$ cat config.mk
export PLATFORM = asap7
export DESIGN_NAME = fpga_conf_regs
export DESIGN_NICKNAME = d
export VERILOG_FILES = /design/src/rtl/fpga_conf_pkg.sv /design/src/rtl/conf_spi_rx.sv /design/src/rtl/fpga_conf_regs.sv
export SDC_FILE = /design/constraint.sdc
export NUM_CORES = 1
export LEC_CHECK = 0
export BUFFER_PORTS_ARGS = -buffer_cell BUFx3_ASAP7_75t_R
export CORE_ASPECT_RATIO = 0.9
export CORE_UTILIZATION = 50
export CORNER = WC
export CTS_BUF_LIST = BUFx8_ASAP7_75t_R BUFx16f_ASAP7_75t_R
export DETAILED_ROUTE_END_ITERATION = 6
export HOLD_SLACK_MARGIN = 6.0
export PLACE_DENSITY = 0.79
export SLEW_MARGIN = 30
export SYNTH_ARGS = -nofsm -noshare
export SYNTH_HDL_FRONTEND = slang
export SYNTH_SLANG_ARGS = --single-unit
$ cat constraint.sdc
# times in ps, capacitances in fF
create_clock -name pck0 -period 460 [get_ports pck0]
set_clock_uncertainty 10 [all_clocks]
set_input_delay 23 -clock pck0 [delete_from_list [all_inputs] [get_ports pck0]]
set_output_delay 23 -clock pck0 [all_outputs]
set_load 2 [all_outputs]
$ cat src/rtl/fpga_conf_pkg.sv
// Shared encodings, default sizes and FSM state type for the FPGA config front end.
package fpga_conf_pkg;

  localparam int unsigned DEF_ADDR_W    = 4;
  localparam int unsigned DEF_DATA_W    = 12;
  localparam int unsigned DEF_NUM_REGS  = 4;
  localparam int unsigned DEF_MODE_W    = 3;
  localparam int unsigned DEF_BLANK_CYC = 16;

  // Major-mode encodings; all-ones is OFF
  localparam logic [DEF_MODE_W-1:0] MODE_LF_READ     = 3'd0;
  localparam logic [DEF_MODE_W-1:0] MODE_LF_SIM      = 3'd1;
  localparam logic [DEF_MODE_W-1:0] MODE_HF_READER   = 3'd2;
  localparam logic [DEF_MODE_W-1:0] MODE_HF_SIM      = 3'd3;
  localparam logic [DEF_MODE_W-1:0] MODE_HF_SNOOP    = 3'd4;
  localparam logic [DEF_MODE_W-1:0] MODE_HF_14443A   = 3'd5;
  localparam logic [DEF_MODE_W-1:0] MODE_LF_PASSTHRU = 3'd6;
  localparam logic [DEF_MODE_W-1:0] MODE_OFF         = 3'd7;

  // Error-clear address is all-ones for whatever address width is in use
  function automatic int unsigned errclr_addr(input int unsigned w);
    return (32'd1 << w) - 32'd1;
  endfunction

  localparam int unsigned ADDR_MODE   = 0;
  localparam int unsigned ADDR_ERRCLR = errclr_addr(DEF_ADDR_W);

  typedef enum logic [1:0] {
    RUN    = 2'd0,
    BLANK  = 2'd1,
    SWITCH = 2'd2
  } mode_state_e;

endpackage

$ cat src/rtl/conf_spi_rx.sv
// SPI slave receive path in the pck0 domain: synchronisers, edge detect,
// frame shift register and bit counter; emits a registered commit pulse.
module conf_spi_rx
  import fpga_conf_pkg::*;
#(
  parameter int unsigned FRAME_W = DEF_ADDR_W + DEF_DATA_W
) (
  input  logic               clk,
  input  logic               rst,
  input  logic               spck,
  input  logic               mosi,
  input  logic               ncs,
  output logic               commit,
  output logic               len_ok,
  output logic [FRAME_W-1:0] frame,
  output logic               ncs_active_c,
  output logic               ncs_fall_c,
  output logic               spck_fall_c
);

  localparam int unsigned CNT_W = $clog2(FRAME_W + 2);

  logic             spck_m, spck_s, spck_d;
  logic             mosi_m, mosi_s;
  logic             ncs_m, ncs_s, ncs_d;
  logic [FRAME_W-1:0] shift;
  logic [CNT_W-1:0]   bit_cnt;
  logic             spck_rise_c, ncs_rise_c;

  assign spck_rise_c  = spck_s & ~spck_d;
  assign spck_fall_c  = ~spck_s & spck_d;
  assign ncs_rise_c   = ncs_s & ~ncs_d;
  assign ncs_fall_c   = ~ncs_s & ncs_d;
  assign ncs_active_c = ~ncs_s;

  // ncs synchroniser idles high so reset never fabricates a select edge
  always_ff @(posedge clk) begin
    if (rst) begin
      spck_m  <= 1'b0;
      spck_s  <= 1'b0;
      spck_d  <= 1'b0;
      mosi_m  <= 1'b0;
      mosi_s  <= 1'b0;
      ncs_m   <= 1'b1;
      ncs_s   <= 1'b1;
      ncs_d   <= 1'b1;
      shift   <= '0;
      bit_cnt <= '0;
      commit  <= 1'b0;
      len_ok  <= 1'b0;
      frame   <= '0;
    end else begin
      spck_m <= spck;
      spck_s <= spck_m;
      spck_d <= spck_s;
      mosi_m <= mosi;
      mosi_s <= mosi_m;
      ncs_m  <= ncs;
      ncs_s  <= ncs_m;
      ncs_d  <= ncs_s;
      commit <= 1'b0;
      if (ncs_rise_c) begin
        commit <= 1'b1;
        len_ok <= (bit_cnt == CNT_W'(FRAME_W));
        frame  <= shift;
      end else if (ncs_fall_c) begin
        shift   <= '0;
        bit_cnt <= '0;
      end else if (spck_rise_c && !ncs_s) begin
        shift <= {shift[FRAME_W-2:0], mosi_s};
        if (bit_cnt != CNT_W'(FRAME_W + 1)) begin
          bit_cnt <= bit_cnt + CNT_W'(1);
        end
      end
    end
  end

endmodule

$ cat src/rtl/fpga_conf_regs.sv
// Config front end: SPI frames into NUM_REGS registers plus a blanked major-mode switch.
// Optional SPI readback on miso is enabled by defining CONF_READBACK_EN.
module fpga_conf_regs
  import fpga_conf_pkg::*;
#(
  parameter int unsigned ADDR_W    = DEF_ADDR_W,
  parameter int unsigned DATA_W    = DEF_DATA_W,
  parameter int unsigned NUM_REGS  = DEF_NUM_REGS,
  parameter int unsigned MODE_W    = DEF_MODE_W,
  parameter int unsigned BLANK_CYC = DEF_BLANK_CYC
) (
  input  logic                       pck0,
  input  logic                       rst,
  input  logic                       spck,
  input  logic                       mosi,
  input  logic                       ncs,
  output logic                       miso,
  output logic [MODE_W-1:0]          major_mode,
  output logic                       mode_blank,
  output logic [NUM_REGS*DATA_W-1:0] conf_regs,
  output logic [NUM_REGS-1:0]        wr_stb,
  output logic                       frame_err
);

  localparam int unsigned FRAME_W = ADDR_W + DATA_W;
  localparam int unsigned CNT_W   = $clog2(BLANK_CYC + 1);
  localparam logic [ADDR_W-1:0] A_MODE = ADDR_W'(ADDR_MODE);
  localparam logic [ADDR_W-1:0] A_CLR  = ADDR_W'(errclr_addr(ADDR_W));

  logic               commit, len_ok;
  logic [FRAME_W-1:0] frame;
  logic               ncs_active_c, ncs_fall_c, spck_fall_c;
  logic [ADDR_W-1:0]  addr_c;
  logic [DATA_W-1:0]  data_c;
  logic               frame_ok_c, mode_req_c;
  logic [MODE_W-1:0]  req_mode_c;

  mode_state_e        state;
  logic [MODE_W-1:0]  pending;
  logic [CNT_W-1:0]   blank_cnt;

  conf_spi_rx #(.FRAME_W(FRAME_W)) u_rx (
    .clk          (pck0),
    .rst          (rst),
    .spck         (spck),
    .mosi         (mosi),
    .ncs          (ncs),
    .commit       (commit),
    .len_ok       (len_ok),
    .frame        (frame),
    .ncs_active_c (ncs_active_c),
    .ncs_fall_c   (ncs_fall_c),
    .spck_fall_c  (spck_fall_c)
  );

  assign addr_c     = frame[FRAME_W-1 -: ADDR_W];
  assign data_c     = frame[DATA_W-1:0];
  assign frame_ok_c = commit & len_ok;
  assign mode_req_c = frame_ok_c && (addr_c == A_MODE);
  assign req_mode_c = data_c[MODE_W-1:0];

  // Register file, write strobes and sticky length error
  always_ff @(posedge pck0) begin
    if (rst) begin
      conf_regs <= '0;
      wr_stb    <= '0;
      frame_err <= 1'b0;
    end else begin
      wr_stb <= '0;
      if (commit) begin
        if (!len_ok) begin
          frame_err <= 1'b1;
        end else if (addr_c == A_CLR) begin
          frame_err <= 1'b0;
        end else begin
          for (int k = 0; k < NUM_REGS; k++) begin
            if (addr_c == ADDR_W'(k + 1)) begin
              conf_regs[k*DATA_W +: DATA_W] <= data_c;
              wr_stb[k]                     <= 1'b1;
            end
          end
        end
      end
    end
  end

  // Mode switch: major_mode only moves inside a blanking window
  always_ff @(posedge pck0) begin
    if (rst) begin
      state      <= RUN;
      major_mode <= '1;
      mode_blank <= 1'b0;
      pending    <= '1;
      blank_cnt  <= '0;
    end else begin
      case (state)
        RUN: begin
          if (mode_req_c && (req_mode_c != major_mode)) begin
            state      <= BLANK;
            mode_blank <= 1'b1;
            pending    <= req_mode_c;
            blank_cnt  <= CNT_W'(BLANK_CYC - 1);
          end
        end
        BLANK: begin
          if (mode_req_c) begin
            pending   <= req_mode_c;
            blank_cnt <= CNT_W'(BLANK_CYC - 1);
          end else if (blank_cnt == '0) begin
            state      <= SWITCH;
            major_mode <= pending;
          end else begin
            blank_cnt <= blank_cnt - CNT_W'(1);
          end
        end
        SWITCH: begin
          if (mode_req_c && (req_mode_c != major_mode)) begin
            state     <= BLANK;
            pending   <= req_mode_c;
            blank_cnt <= CNT_W'(BLANK_CYC - 1);
          end else begin
            state      <= RUN;
            mode_blank <= 1'b0;
          end
        end
        default: begin
          state      <= RUN;
          mode_blank <= 1'b0;
        end
      endcase
    end
  end

`ifdef CONF_READBACK_EN
  logic [ADDR_W-1:0]  rb_addr;
  logic [FRAME_W-1:0] tx_sh;
  logic [FRAME_W-1:0] tx_load_c;

  // Readback word for the address of the last accepted frame
  always_comb begin
    tx_load_c = '0;
    if (rb_addr == A_MODE) begin
      tx_load_c              = FRAME_W'(major_mode);
      tx_load_c[FRAME_W-1]   = frame_err;
    end
    for (int k = 0; k < NUM_REGS; k++) begin
      if (rb_addr == ADDR_W'(k + 1)) begin
        tx_load_c = FRAME_W'(conf_regs[k*DATA_W +: DATA_W]);
      end
    end
  end

  always_ff @(posedge pck0) begin
    if (rst) begin
      rb_addr <= '0;
      tx_sh   <= '0;
      miso    <= 1'b0;
    end else begin
      if (frame_ok_c) begin
        rb_addr <= addr_c;
      end
      if (!ncs_active_c) begin
        miso <= 1'b0;
      end else if (ncs_fall_c) begin
        tx_sh <= tx_load_c;
        miso  <= tx_load_c[FRAME_W-1];
      end else if (spck_fall_c) begin
        tx_sh <= {tx_sh[FRAME_W-2:0], 1'b0};
        miso  <= tx_sh[FRAME_W-2];
      end
    end
  end
`else
  logic unused_rb;
  assign unused_rb = ^{ncs_active_c, ncs_fall_c, spck_fall_c};
  assign miso      = 1'b0;
`endif

endmodule

==> metrics <==
die area=206 µm²; M2 wire length=467 µm; Worst R2R Path Depth=6; Worst-Skew Late Latency=113 ps; HPWL after detailed placement=821 µm; power per cell area=7370 nW/µm²; RSZ-0062 raised after global routing=false; Max clock buf depth=2; Final min period=411 ps; Slew HR=49.8%; Initial Util=50.6%; Max VDD drop=2.92 mV; initial drt markers=127; Sequential Area=33.2 µm²; cell taking the most area after synthesis=DFFHQNx1; Final Power=0.000607 W; Leakage=1220 nW; cell count after synthesis=587; Tot GR Track Use=7.26%; Initial DRT Pass Iterations=4; Worst Path Max Fanout=24; Synth Register Bits=114; Worst Hold Endpoint=u_rx.mosi_m; Req. time, crit path=547 ps; CTS tree=done; Filler Cell Count=672; post-CTS setup buffer count=0; nets=589; Post-Route WL=1.19 mm; Avg WL per Cell=1.74 µm; final instance area=82.4 µm²; footprint of the multi-input gates=28.1 µm²; site row count=43; WHS=7.52 ps; Post-synth ARST share=0%; first-pass GRT wire length=1.93 mm; # IOs=63; M3 WL=574 µm; Worst-Margin Slew=160 ps; critical path class=reg -> reg; Seq/Total Area, Yosys=43.7%; setup violators final=0; core box area=150 µm²; Via Count=4493; crit share post-route=89.4%; WP buf/inv=1; syn nets=592; ranking of synthesized cells by area=DFFHQNx1 (44%), OA211x2 (11%), NAND2x1 (10%), BUFx2 (6.4%), INVx1 (5.3%); run status=finished, final reports clean; area grow syn2layout=8.28%; Synth cell types=36; antenna-violating nets left=0; CP peak stage delay=108 ps; R2R setup slack=49 ps; GRT overflow=0; setup_tns=0 ps; Die Span Y=13.7 µm; maxcap violations=0; Clk pin slew, worst setup/hold paths=17 ps; M4 wire length=102 µm; drt drc=0; slowest CP cell=DFFHQNx1; share of the synthesized area in the top cell type=43.7%; RD Place Congestion=0.551; critical path arrival=498 ps; f_max=2.43 GHz; vias in the first global route=4160; average size of a mapped cell=0.130 µm²; crit path capture type=flip-flop; Num CTS Buffers=17; top_reg_cell synth=DFFHQNx1; hold crit path type=in -> reg; worst r2r dst=conf_regs[32]; Root Driver=BUFx8; dpl cell area=74.2 µm²; reg-to-reg startpoint=u_rx.len_ok; final hold vios=0; crit path cell chain=NOR2x2, AND3x2, AND3x1, BUFx3, NAND2x1, OA211x2; clock sinks=114; area of the mapped netlist=76.1 µm²; DR top layer=M5; Min-Delay Startpoint=mosi; Ys Warns=1; # diodes=0; share of layout cells above drive strength 1=39.0%; count of pins over their slew limit=0; CP top delay family=simple AND/OR/NAND/NOR gates; die width=15.0 µm; H-tree depth=4; Cells on Worst Hold Path=5; critical path startpoint category=flip-flop; Via density=6.58; largest net degree at the start of global routing=43; IO Port Bufs=61
## through the flow
stage | worst slack (ps) | utilization (%) | instances
2_1_floorplan | 69.4 | - | 587
3_3_place_gp | 66.3 | 49.3 | 638
3_5_place_dp | 61.4 | 49.3 | 638
4_1_cts | 51.1 | 54.7 | 683
5_1_grt | 33.8 | 54.7 | 683
6_report | 48.9 | 54.7 | 683
## cell type report
cell class,instances,area share [%]
clock buffers,21,7.82
clock inverters,11,0.991
inverters,92,4.90
multi-input cells,272,34.1
flip-flops and latches,114,40.4
well taps,86,3.04
tie cells,1,0.0531
repair buffers,86,8.78
## how the worst max path moves through the flow
stage | startpoint | end | slack [ps] | cells past startpoint
4_1_cts | u_rx.len_ok | conf_regs[32] | 51 | 6
5_1_grt | u_rx.len_ok | conf_regs[32] | 34 | 6
3_3_place_gp | u_rx.len_ok | conf_regs[35] | 66 | 6
6_report | u_rx.len_ok | conf_regs[32] | 49 | 6
2_1_floorplan | u_rx.commit | conf_regs[10] | 69 | 8
3_5_place_dp | u_rx.ncs_s | u_rx.bit_cnt[4] | 61 | 5
## synth_stat cells, types with 2 or more instances
master,n
NAND2x1,91
BUFx2,67
NOR2x1,11
AND3x1,11
BUFx4f,3
OA21x2,5
OR5x1,4
AOI211x1,3
AO21x1,12
OR4x1,5
BUFx12f,3
AND5x1,3
BUFx5,2
BUFx3,6
OAI22x1,8
OR2x2,3
OA211x2,74
INVx1,92
XNOR2x2,4
AND2x2,22
OR3x1,3
DFFHQNx1,114
BUFx6f,27
AND4x1,2
## flip-flops by register name (all words and copies together), names as in the netlist, 2 cells and up
| register | flops |
|---|---|
| state | 2 |
| u_rx.frame | 16 |
| major_mode | 3 |
| u_rx.shift | 16 |
| wr_stb | 4 |
| blank_cnt | 5 |
| conf_regs | 48 |
| pending | 3 |
| u_rx.bit_cnt | 5 |
## per-layer routing
layer  vias to the layer above  global-route usage, %
M1                        1815                      -
M2                        2380                   15.6
M3                         247                   14.1
M4                          51                   3.04
M5                           0                   2.93
M6                           0                      0
M7                           -                      0
## cells by family after synthesis
group | share of synthesized area [%]
fa+ha+maj | 0.172
simple gates | 19.5
other cells | 0.0575
compound gates | 16.1
buf+inv | 19.4
flops | 43.7
xor+xnor | 1.05
## worst reg2reg max path: cells and delay by family (launching register included)
family | cells | stage delay [ps]
and+or+nand+nor | 4 | 154
DFF | 1 | 108
buffers and inverters | 1 | 66
AOI/OAI and AO/OA | 1 | 58
## power breakdown
group / internal, W / total [W] / switching, W
clock: 0.000241 / 0.000355 / 0.000114
combinational: 0.00000523 / 0.0000133 / 0.00000732
sequential: 0.000235 / 0.000238 / 0.00000280
total: 0.000482 / 0.000607 / 0.000124
## cells in the final DEF, fill, tap and decap left out, types with 2 or more instances in the layout
cell type	n
AND3x1	11
OR3x1	3
INVx3	5
OR4x1	5
BUFx16f	19
OA21x2	5
OA211x2	74
DFFHQNx1	114
AOI211x1	3
NAND2x1	91
AO21x1	12
AND4x1	2
OAI22x1	8
NOR2x1	11
AND2x2	22
INVx1	91
OR5x1	4
OR2x2	3
INVx2	5
BUFx3	66
BUFx8	2
AND5x1	3
BUFx2	20
XNOR2x2	4
## timing repair
| action | 4_1_cts | 5_1_grt |
|---|---|---|
| endpoints found under the setup margin | 0 | 0 |
| hold endpoints to repair | 21 | 0 |
| gates resized for setup | 0 | 0 |
| hold buffers | 13 | 0 |
Power figures use the tool's default switching activity.
